==> src/rtl/npc_unit.sv <==
// Fetch-side PC sequencer: delay-slot branches/jumps, exception entry and eret redirect.
// Optional fetch address check enabled by defining NPC_FETCH_CHECK_EN.
module npc_unit #(
    parameter logic [31:0] RESET_PC = 32'h0000_3000,
    parameter logic [31:0] EXC_PC   = 32'h0000_4180
) (
    input  logic        clk,
    input  logic        reset,
    input  logic        stall,
    input  logic        req,
    input  logic        eret_d,
    input  logic [31:0] epc,
    input  logic [2:0]  br_type_d,
    input  logic        zero,
    input  logic [15:0] imm16_d,
    input  logic [25:0] index26_d,
    input  logic [31:0] rs_val_d,
    output logic [31:0] pc_f,
    output logic [31:0] pc_d,
    output logic        valid_d,
    output logic        bd_d,
    output logic        adel_f
);

    typedef enum logic [2:0] {
        BR_NONE = 3'd0,
        BR_BEQ  = 3'd1,
        BR_BNE  = 3'd2,
        BR_J    = 3'd3,
        BR_JR   = 3'd4
    } br_type_e;

    logic [31:0] pc_d_plus4;
    logic [31:0] br_offset;
    logic [31:0] target;
    logic        taken;
    logic        is_branch;

    assign pc_d_plus4 = pc_d + 32'd4;
    assign br_offset  = {{14{imm16_d[15]}}, imm16_d, 2'b00};

    // NOTE: every variable assigned here gets a default first so no latch is inferred.
    always_comb begin
        target    = pc_d_plus4 + br_offset;
        taken     = 1'b0;
        is_branch = 1'b0;
        case (br_type_e'(br_type_d))
            BR_BEQ: begin
                taken     = zero;
                is_branch = 1'b1;
            end
            BR_BNE: begin
                taken     = ~zero;
                is_branch = 1'b1;
            end
            BR_J: begin
                target    = {pc_d_plus4[31:28], index26_d, 2'b00};
                taken     = 1'b1;
                is_branch = 1'b1;
            end
            BR_JR: begin
                target    = rs_val_d;
                taken     = 1'b1;
                is_branch = 1'b1;
            end
            default: ;
        endcase
        // A bubble in D must never redirect fetch or mark a delay slot.
        taken     = taken & valid_d;
        is_branch = is_branch & valid_d;
    end

    // NOTE: sequential state uses non-blocking assignments so all registers update together.
    always_ff @(posedge clk or posedge reset) begin
        if (reset) begin
            pc_f    <= RESET_PC;
            pc_d    <= 32'd0;
            valid_d <= 1'b0;
            bd_d    <= 1'b0;
        end else if (req) begin
            pc_f    <= EXC_PC;
            pc_d    <= 32'd0;
            valid_d <= 1'b0;
            bd_d    <= 1'b0;
        end else if (stall) begin
            pc_f    <= pc_f;
            pc_d    <= pc_d;
            valid_d <= valid_d;
            bd_d    <= bd_d;
        end else if (eret_d && valid_d) begin
            // eret has no delay slot: the instruction behind it is squashed.
            pc_f    <= epc;
            pc_d    <= 32'd0;
            valid_d <= 1'b0;
            bd_d    <= 1'b0;
        end else begin
            pc_f    <= taken ? target : pc_f + 32'd4;
            pc_d    <= pc_f;
            valid_d <= 1'b1;
            bd_d    <= is_branch;
        end
    end

`ifdef NPC_FETCH_CHECK_EN
    assign adel_f = (pc_f[1:0] != 2'b00) ||
                    (pc_f < 32'h0000_3000) || (pc_f > 32'h0000_6FFC);
`else
    assign adel_f = 1'b0;
`endif

endmodule

==> config.mk <==
export PLATFORM = asap7
export DESIGN_NAME = npc_unit
export DESIGN_NICKNAME = d
export VERILOG_FILES = /design/src/rtl/npc_unit.sv
export SDC_FILE = /design/constraint.sdc
export NUM_CORES = 1
export LEC_CHECK = 0
export BUFFER_PORTS_ARGS = -buffer_cell BUFx2_ASAP7_75t_R
export CAP_MARGIN = 20
export CORE_MARGIN = 2
export CORE_UTILIZATION = 42
export CORNER = WC
export DETAILED_ROUTE_END_ITERATION = 10
export PLACE_DENSITY = 0.72
export SLEW_MARGIN = 20
export SYNTH_ARGS = -nofsm -noshare
export SYNTH_HDL_FRONTEND = slang
export SYNTH_SLANG_ARGS = --single-unit
==> constraint.sdc <==
# times in ps, capacitances in fF
create_clock -name clk -period 1340 [get_ports clk]
set_input_delay 402 -clock clk [delete_from_list [all_inputs] [get_ports clk]]
set_output_delay 402 -clock clk [all_outputs]
set_load 1 [all_outputs]
Word level (Yosys, flattened, before mapping)
Cells that the tools add are included.
{"block": "totals", "input_bits": 115, "ff_bits": 66, "output_inout_bits": 67}
{"block": "classes", "n_reduce_logical": 3, "n_addsub": 3, "mux": 16, "eq_ne": 5, "bitwise": 3}
{"op": "two-way mux 32 bit", "count": 7}
{"op": "adder 32 x 3 -> 32 bit (second input constant)", "count": 2}
{"op": "one-hot mux 32 bit (2 select lines)", "count": 1}
{"op": "adder 32 bit", "count": 1}
{"op": "two-way mux 1 bit", "count": 7}
{"op": "equality test 3 x 2 -> 1 bit (second input constant)", "count": 2}
{"op": "OR reduction 4 bit", "count": 1}
{"op": "equality test 3 x 1 -> 1 bit (second input constant)", "count": 1}
{"op": "equality test 3 bit (second input constant)", "count": 1}
{"op": "one-hot mux 1 bit (3 select lines)", "count": 1}
{"op": "AND 1 bit", "count": 2}
{"op": "!= test 2 x 1 -> 1 bit (second input constant)", "count": 1}
{"op": "OR reduction 2 bit", "count": 1}
{"op": "logical AND 1 bit", "count": 1}
{"op": "inverter 1 bit", "count": 1}

Longest topological paths before layout
Gate-level depths: netlist of the first run.
{"block": "depth", "depth_word": 8, "depth_mapped": 16}

Worst setup path before layout of the first run
No wires, ideal clock.
{"block": "synth_timing", "kind": "input to register", "start": "input port imm16_d[0]", "end": "register pc_f[27]", "setup_slack_ps": 254.2, "cell_stages": 15, "setup_time_ps": 13.8, "t_arrival_ps": 1072.0, "n_path_buf": 0, "cell_sequence": "INVx1 > AO21x1 > AOI221x1 > FAx1 > AOI211x1 > OR5x1 > AO22x1 > OA211x2 > AO31x2 > AO21x1 > AO21x1 > AO21x1 > XNOR2x2 > AO21x1 > AO222x2"}
{"block": "synth_between", "elab_chain_len": 6}
{"item": "from (decl)", "line_no": "15", "source": "input logic [15:0] imm16_d,"}
{"item": "adder 32 bit", "line_no": "44", "source": "target = pc_d_plus4 + br_offset;"}
{"item": "one-hot mux 32 bit (2 select lines)", "line_no": "47", "source": "case (br_type_e'(br_type_d))"}
{"item": "two-way mux 32 bit", "line_no": "97", "source": "pc_f <= taken ? target : pc_f + 32'd4;"}
{"item": "two-way mux 32 bit", "line_no": "90", "source": "end else if (eret_d && valid_d) begin"}
{"item": "two-way mux 32 bit", "line_no": "85", "source": "end else if (stall) begin"}
{"item": "two-way mux 32 bit", "line_no": "80", "source": "end else if (req) begin"}
{"item": "to (signal assigned)", "line_no": "86", "source": "pc_f <= pc_f;"}
{"item": "to (signal assigned)", "line_no": "92", "source": "pc_f <= epc;"}
{"item": "to (signal assigned)", "line_no": "97"}
{"item": "to (decl)", "line_no": "18", "source": "output logic [31:0] pc_f,"}
Every way passes these cells. The select of a mux whose other input is x is not followed.
A chain may end at the register's enable or synchronous reset.

Final worst setup path of the first run
Same ends and word-level chain as after synthesis.

==> results of run 1 <==
==> through the flow <==
step	total power, uW	setup WS [ps]	instance area (um^2)	cells	hold WS, ps
floorplan	73.2	254	115	991	124
CTS	123	275	127	1206	102
finish	123	269	127	1210	102
global route	128	251	127	1210	105
global placement	83.8	180	125	1190	99.6
detailed placement	84.1	173	125	1190	102
==> area by class of cell <==
cell class | count | area share (%)
Timing Repair Buffer | 194 | 11.5
Clock buffer | 14 | 1.48
Clock inverter | 2 | 0.126
Inverter | 92 | 3.18
Sequential cell | 66 | 19.6
Tie cell | 67 | 2.30
Tap cell | 118 | 2.70
Multi-Input combinational cell | 657 | 59.1
==> worst paths after layout <==
path                       depth (start not counted)  startpoint  endpoint
setup / recovery                                  16  imm16_d[0]  pc_f[27]
hold / removal                                     2        bd_d      bd_d
max in group asynchronous                          5       reset  pc_f[13]
min in group asynchronous                          2       reset   pc_d[2]
hold reg to reg                                    2        bd_d      bd_d
setup reg to reg                                  11     pc_d[3]  pc_f[30]
==> logic make-up (layout without fill, tap and decap cells) <==
logic type,Yosys count,in the layout,synth area share [%]
flops,66,66,22.3
other cells,2,67,0.0778
simple gates,234,234,19.1
compound gates,326,326,34.2
xor+xnor,92,92,13.1
fa+ha+maj,5,5,0.649
buf+inv,201,302,10.7
==> cells in the final DEF (no fill, tap or decap), types with 3 or more instances in the layout <==
master	count
XNOR2x2	80
OAI21x1	22
DFFASRHQNx1	66
MAJx2	4
NAND2x1	32
AND3x1	26
TIEHIx1	66
OA211x2	23
OR3x1	46
BUFx10	7
BUFx4	9
AOI211x1	4
OR5x1	7
AND2x2	25
OA22x2	9
NOR3x1	3
OA31x2	8
OR2x2	29
INVx1	91
AO31x2	3
AND4x1	7
XOR2x2	12
AO32x1	52
AO21x1	80
BUFx2	189
AO221x1	33
AOI21x1	13
NOR2x1	37
OA21x2	52
OR4x1	20
AO222x2	4
AO22x1	17
==> sequential cells by signal, summed over array words and instances (netlist names) <==
| name | cells |
|---|---|
| bd_d | 1 |
| pc_d | 32 |
| pc_f | 32 |
| valid_d | 1 |
==> routing by layer <==
metal  GRT usage (%)  up-vias  part of all wire (%)
M1                 -     3565                     -
M5              2.09        0                   3.6
M3              18.7      883                    47
M6                 0        0                     0
M4              4.81      112                    17
M2              21.6     5362                    33
M7                 0        -                     0
==> power breakdown <==
| part | total [uW] | internal (uW) | switching, uW |
|---|---|---|---|
| clock network | 39.3 | 21.2 | 18.0 |
| registers | 33.5 | 30.4 | 2.94 |
| logic | 50.7 | 25.6 | 23.8 |
| total | 123 | 77.3 | 44.7 |
==> worst max-delay path: stages <==
cell,delay (ps)
BUFx2,26
INVx1,24
AO21x1,36
AOI221x1,44
FAx1,89
AOI211x1,34
OR5x1,85
AO22x1,44
OA211x2,65
AO31x2,39
AO21x1,44
AO21x1,50
AO21x1,41
XNOR2x2,41
AO21x1,30
AO222x2,62
==> impl_metrics.toml, run 1 <==
[floorplan]
area_enclosed_by_the_die_boundary_um2 = 414
die-height_um = 20.4
io-pin-count = 182
core_area_um2 = 259
placementRows = 59
horizontal_die_dimension_um = 20.4
initial_utilization_pct = 43.4

[run_status]
run_status = "complete, no violations"

[grt]
grt_pass1_vias = 8627
grt_pass1_wl_um = 5020
grt_max_degree = 44
global_route_total_usage_across_every_layer_pct = 9.63
overflow = 0

[clock_network]
ctsResizeCount = 0
clock_tree_from_tritoncts = "done"
clock_sinks = 66
cts_setup_buffers = 0
clkLatencyLatePin_ps = 97
cts.htree.levels = 3
cts_inserted_buffers = 9
postCtsHoldBufs = 0
max-clock-path-buffers = 2
clkTransAtPathRegs_ps = 33
clk_root_buffer_cell = "BUFx4"

[synthesis]
synth_top_cells_by_area = "DFFASRHQNx1 22%, XNOR2x2 11%, BUFx2 7.1%, AO21x1 6.3%, AO32x1 5.4%"
syn_inst = 926
synthTopCellsByCount = "109 x BUFx2, 92 x INVx1, 81 x AO21x1"
synth.top_cell.area_share_pct = 22.3
postSynth.topFlopCell = "DFFASRHQNx1"
yosys.cell_types.count = 36
most_frequently_used_cell_type_in_the_post_synthesis_netlist = "BUFx2"
syn_area_per_cell_um2 = 0.121
ys.warnings.count = 1
synthesis.area_um2 = 112
yosysSeqAreaShare_pct = 22.3
synth_top_cell_by_area = "DFFASRHQNx1"
seq_cells_post_synth = 66
async_sr_flop_fraction_pct = 100

[critical_path]
data_arrival_time_at_the_worst_slack_endpoint_ps = 1159
setup.worst_path.end_class = "flip-flop"
crit_required_ps = 1428
worst-path-max-fanout = 4
start_kind = "primary input"
timing_worst_setup_path_type = "primary input to flip-flop"
regToRegSetupSlack_ps = 355

[finish]
num_antenna_cells = 0
seq_area_um2 = 25.0
combined_area_of_the_multi_input_logic_cells_um2 = 75.3
finalCoreUtilization_pct = 49.2
fraction_of_final_layout_cells_with_drive_strength_greater_than_1_pct = 42.4
finalNetCount = 1203
nFillCells = 1434
areaGrowthSynthToFinish_pct = 13.4

[power]
ir_drop_uv = 366
total_leakage_power_uw = 1.45
power_density_over_cell_area_nw_per_um2 = 968

[drt]
drt-vias-per-instance = 8.20
detailroute.wirelength.m4_um = 567
route.detailed.wl_per_inst_um = 2.84
drt_first_iter_violations = 421
drt-total-wl_um = 3440
ant_nets = 0
drt_pass1_iterations = 4
vias = 9922
remaining_drc_errors = 0
m2_length_um = 1140
m3_length_um = 1600

[timing]
timing.final.crit_share_pct = 79.9
tightest_slew_ps = 227
report.final.setup_viol = 0
slew-limit-headroom_pct = 29.1
skew_ps = 8.07
timing_hold_violations_final = 0
timing.setup.tns_ps = 0
max_clock_freq_mhz = 934
grt_setup_unrepaired = "no"
finalWorstPathRequiredPeriod_ps = 1071
final_max_slew_viol_count = 0

[run]
number_of_max_cap_violations = 0

[placed_design]
dp.final_hpwl_um = 2680
io_buffers = 180
gp_congestion = 0.588

[hold_path]
holdCritPathClass = "flip-flop to flip-flop"
No activity file was read; power rests on OpenSTA's default activity.
==> run 2: changes to the inputs <==
==> constraint.sdc (replaced) <==
# times in ps, capacitances in fF
create_clock -name clk -period 1070 [get_ports clk]
set_input_delay 321 -clock clk [delete_from_list [all_inputs] [get_ports clk]]
set_output_delay 321 -clock clk [all_outputs]
set_load 1 [all_outputs]
==> run 2 against run 1 <==
  * Register-to-register slack worse by 230 ps
  * Cell area is essentially flat
  * Hold slack worse by 1.9 ps
  * Clock skew fell by 0.39 ps
  * Critical path type unchanged
==> impl_metrics.toml, run 2 (synthesis gave the netlist of run 1 again) <==
[run_status]
run_status = "complete, no violations"

[drt]
vias = 10157
detailroute.wirelength.m4_um = 573
drt_first_iter_violations = 379
m2_length_um = 1150
drt-vias-per-instance = 8.34
remaining_drc_errors = 0
drt-total-wl_um = 3500
m3_length_um = 1640
ant_nets = 0
drt_pass1_iterations = 4
route.detailed.wl_per_inst_um = 2.87

[finish]
num_antenna_cells = 0
finalNetCount = 1213
design_area_um2 = 128
layout.cells.most_common_list = "199 x BUFx2, 91 x INVx1, 80 x AO21x1, 80 x XNOR2x2"
layout_top_registers = "pc_d (32), pc_f (32)"
final_common_cell = "BUFx2"
fraction_of_final_layout_cells_with_drive_strength_greater_than_1_pct = 42.8
areaGrowthSynthToFinish_pct = 13.5
finalCoreUtilization_pct = 49.3

[critical_path]
regToRegSetupSlack_ps = 122
startpoint = "imm16_d[0]"
timing_worst_setup_path_type = "primary input to flip-flop"
r2r_start = "pc_d[4]"
critical_path.reg2reg.endpoint = "pc_f[30]"
path_cells = "BUFx2 -> INVx1 -> AO21x1 -> AOI221x1 -> FAx1 -> AOI211x1 -> OR5x1 -> AO22x1 -> OA211x2 -> AO31x2 -> AO21x1 -> AO21x1 -> AO21x1 -> XNOR2x2 -> AO21x1 -> AO222x2"
setup.worst_path.end_class = "flip-flop"
crit_required_ps = 1158
crit_path_top_delay_cell = "FAx1"
cpPeakStageDelay_ps = 84
worst-path-max-fanout = 4
reg2regPathDepth = 13
start_kind = "primary input"
data_arrival_time_at_the_worst_slack_endpoint_ps = 1053
path_common_cell = "AO21x1"

[timing]
hold-worst-slack_ps = 101
report.final.setup_viol = 0
grt_setup_unrepaired = "no"
tightest_slew_ps = 240
max_clock_freq_mhz = 1040
timing_hold_violations_final = 0
skew_ps = 7.68
finalWorstPathRequiredPeriod_ps = 965
timing.setup.tns_ps = 0
final_max_slew_viol_count = 0
slew-limit-headroom_pct = 25.0
timing.final.crit_share_pct = 90.2

[clock_network]
max-clock-path-buffers = 2
clkTransAtPathRegs_ps = 32
cts.htree.levels = 3
ctsResizeCount = 0
cts_inserted_buffers = 9
clock_sinks = 66
clock_tree_from_tritoncts = "done"
postCtsHoldBufs = 0
cts_setup_buffers = 0
clkLatencyLatePin_ps = 96
clk_root_buffer_cell = "BUFx4"

[placed_design]
gp_congestion = 0.602
dpl-instance-area_um2 = 126
io_buffers = 180
dp.final_hpwl_um = 2700

[hold_path]
holdCritPathClass = "flip-flop to flip-flop"
min_delay_worst_endpoint = "bd_d"
timing.hold.worst.start = "bd_d"
worstHoldPathCells = 2

[floorplan]
area_enclosed_by_the_die_boundary_um2 = 414
core_area_um2 = 259
placementRows = 59
io-pin-count = 182
horizontal_die_dimension_um = 20.4
die-height_um = 20.4
initial_utilization_pct = 43.4

[grt]
global_route_total_usage_across_every_layer_pct = 9.74
grt_pass1_wl_um = 5060
grt_pass1_vias = 8730
overflow = 0
grt_max_degree = 43

[power]
total_leakage_power_uw = 1.45
ir_drop_uv = 554
power_density_over_cell_area_nw_per_um2 = 1170

[run]
number_of_max_cap_violations = 0
run 2: layout make-up:
| type | count | area [um^2] |
|---|---|---|
| fillers | 1373 | 131 |
| multi-input cells | 657 | 75.3 |
| flip-flops and latches | 66 | 25.0 |
| repair buffers | 204 | 15.0 |
| inverters | 92 | 4.05 |
| well taps | 118 | 3.44 |
| tie cells | 67 | 2.93 |
| clock buffers | 13 | 1.65 |
| clock inverters | 1 | 0.0875 |
run 2: per-stage QoR:
| step | power (uW) | std cells | worst slack [ps] |
|---|---|---|---|
| 5_1_grt | 155 | 1218 | 97.0 |
| 3_5_place_dp | 106 | 1202 | 7.94 |
| 6_report | 150 | 1218 | 105 |
| 4_1_cts | 149 | 1216 | 112 |
| 2_1_floorplan | 91.4 | 991 | 65.2 |
| 3_3_place_gp | 105 | 1202 | 15.8 |
run 2: worst max-delay path by stage:
stage | to | slack [ps]
floorplan | pc_f[27] | 65
global placement | pc_f[27] | 16
detailed placement | pc_f[27] | 8
CTS | pc_f[27] | 112
global route | pc_f[27] | 97
finish | pc_f[27] | 105
run 2: metal layers:
metal	GRT usage (%)	part of all wire [%]
M3	19.3	47
M2	21.3	33
M4	4.53	16
M5	2.35	3.7
M6	0	0
M7	0	0
run 2: report_power, final:
group | switching [uW] | leakage (uW) | internal (uW)
Combinational | 30.6 | 1.29 | 32.1
Clock | 21.9 | 0.0304 | 22.6
Sequential | 3.07 | 0.128 | 38.2
Total | 55.5 | 1.45 | 92.9
run 2: critical path, delay by kind of cell:
| kind | cells | cell delay (ps) |
|---|---|---|
| AOI/OAI and AO/OA | 11 | 471 |
| buffers and inverters | 2 | 51 |
| and+or+nand+nor | 1 | 82 |
| xor gates and xnor gates | 1 | 41 |
| adders and majority gates | 1 | 84 |
==> run 3: changes to the inputs <==
--- a/config.mk
+++ b/config.mk
@@ -5,7 +5,8 @@
 export SDC_FILE = /design/constraint.sdc
 export NUM_CORES = 1
 export LEC_CHECK = 0
-export BUFFER_PORTS_ARGS = -buffer_cell BUFx2_ASAP7_75t_R
+export ABC_CLOCK_PERIOD_IN_PS = 1070
+export BUFFER_PORTS_ARGS = -buffer_cell BUFx4_ASAP7_75t_R
 export CAP_MARGIN = 20
 export CORE_MARGIN = 2
 export CORE_UTILIZATION = 42
==> run 3 against run 2 <==
  * Non-clock buffer count shrank 2
  * Flip-flop and latch count unchanged
  * Sequential share of layout area shrank 0.74 points
  * Largest power group unchanged
==> impl_metrics.toml, run 3 (synthesis gave the netlist of run 1 again) <==
[clock_network]
clkTransAtPathRegs_ps = 37
cts.htree.levels = 3
cts_inserted_buffers = 9
postCtsHoldBufs = 0
max-clock-path-buffers = 2
clock_tree_from_tritoncts = "done"
clkLatencyLatePin_ps = 96
cts_setup_buffers = 0
clk_root_buffer_cell = "BUFx4"
ctsResizeCount = 0
clock_sinks = 66

[drt]
vias = 9956
route.detailed.wl_per_inst_um = 2.85
drt_pass1_iterations = 4
remaining_drc_errors = 0
drt-total-wl_um = 3470
drt-vias-per-instance = 8.17
ant_nets = 0
drt_first_iter_violations = 327

[critical_path]
r2r_start = "pc_d[4]"
critical_path.reg2reg.endpoint = "pc_f[30]"
crit_required_ps = 1158
timing_worst_setup_path_type = "primary input to flip-flop"
worst-path-max-fanout = 4
regToRegSetupSlack_ps = 122
reg2regPathDepth = 13
setup.worst_path.end_class = "flip-flop"
data_arrival_time_at_the_worst_slack_endpoint_ps = 1050
start_kind = "primary input"

[floorplan]
placementRows = 59
horizontal_die_dimension_um = 20.4
io-pin-count = 182
area_enclosed_by_the_die_boundary_um2 = 414
core_area_um2 = 259
initial_utilization_pct = 43.4
die-height_um = 20.4

[finish]
nFillCells = 1402
seq_area_um2 = 25.0
layoutNonFillerInstCount = 1218
combined_area_of_the_multi_input_logic_cells_um2 = 75.3
layout_top_registers = "pc_d (32), pc_f (32)"
final_common_cell = "BUFx4"
num_antenna_cells = 0
layout.cells.most_common_list = "189 x BUFx4, 91 x INVx1, 80 x AO21x1, 80 x XNOR2x2"
fraction_of_final_layout_cells_with_drive_strength_greater_than_1_pct = 42.8
finalNetCount = 1211
areaGrowthSynthToFinish_pct = 17.9

[timing]
skew_ps = 6.80
tightest_slew_ps = 253
timing.setup.tns_ps = 0
report.final.setup_viol = 0
final_max_slew_viol_count = 0
max_clock_freq_mhz = 1040
timing.final.crit_share_pct = 89.8
final.setup.worst_slack_ps = 109
slew-limit-headroom_pct = 21.1
finalWorstPathRequiredPeriod_ps = 961
grt_setup_unrepaired = "no"
timing_hold_violations_final = 0

[run]
number_of_max_cap_violations = 0

[run_status]
run_status = "complete, no violations"

[hold_path]
holdCritPathClass = "flip-flop to flip-flop"
timing.hold.worst.start = "bd_d"
worstHoldPathCells = 2
min_delay_worst_endpoint = "bd_d"

[placed_design]
io_buffers = 180
gp_congestion = 0.592
placed_cells_incl_taps = 1202
dp.final_hpwl_um = 2720
pre_cts_ws_ps = 4.90

[grt]
global_route_total_usage_across_every_layer_pct = 9.67
grt_pass1_vias = 8638
overflow = 0
grt_pass1_wl_um = 5050
grt_max_degree = 38

[power]
power_density_over_cell_area_nw_per_um2 = 1160
total_leakage_power_uw = 1.63
ir_drop_uv = 476
[run 3: changes by cell type in the layout (fill, tap and decap cells not counted)]
cell    delta
BUFx2    -180
BUFx4    +180
BUFx8      -2
INVx3      +2
BUFx4f     -1
BUFx6f     -1
INVx4      +1
INVx6      +1
[run 3: area by class of cell]
type	count	area share [%]
Multi-Input combinational cell	657	56.8
Tie cell	67	2.21
Timing Repair Buffer	202	15.1
Sequential cell	66	18.9
Clock buffer	11	0.979
Clock inverter	5	0.330
Inverter	92	3.06
Tap cell	118	2.60
[run 3: worst max-delay path, stage by stage]
cell	delay (ps)
BUFx4	35
INVx1	26
AO21x1	32
AOI221x1	39
FAx1	81
AOI211x1	32
OR5x1	82
AO22x1	43
OA211x2	60
AO31x2	38
AO21x1	41
AO21x1	45
AO21x1	39
XNOR2x2	41
AO21x1	30
AO222x2	62
[run 3: how the worst max path moves through the flow]
stage	startpoint	end	slack (ps)
after floorplan	imm16_d[0]	pc_f[27]	65
after global placement	imm16_d[1]	pc_f[27]	8
after detailed placement	imm16_d[1]	pc_f[27]	5
after CTS	imm16_d[1]	pc_f[27]	109
after global routing	imm16_d[1]	pc_f[27]	95
final	imm16_d[1]	pc_f[27]	109
[run 3: stage by stage]
step | util, % | area (um^2) | hold slack (ps) | power (uW)
finish | 51.2 | 133 | 100 | 154
global route | 51.2 | 133 | 105 | 158
CTS | 51.2 | 133 | 101 | 153
detailed placement | 50.5 | 131 | 101 | 111
global placement | 50.5 | 131 | 99.7 | 110
floorplan | - | 115 | 124 | 91.4
[run 3: power breakdown]
part | internal, uW | switching [uW]
sequential | 38.1 | 3.07
clock | 19.3 | 24.3
combinational | 36.8 | 30.5
[run 3: layer usage]
metal	vias to the layer above	wire, um	global-route usage, %	part of all wire, %
M7	-	0	0	0
M6	0	0	0	0
M5	0	132	2.31	3.8
M4	119	514	4.65	15
M3	808	1640	19.2	47
M2	5448	1190	21.1	34
M1	3581	-	-	-
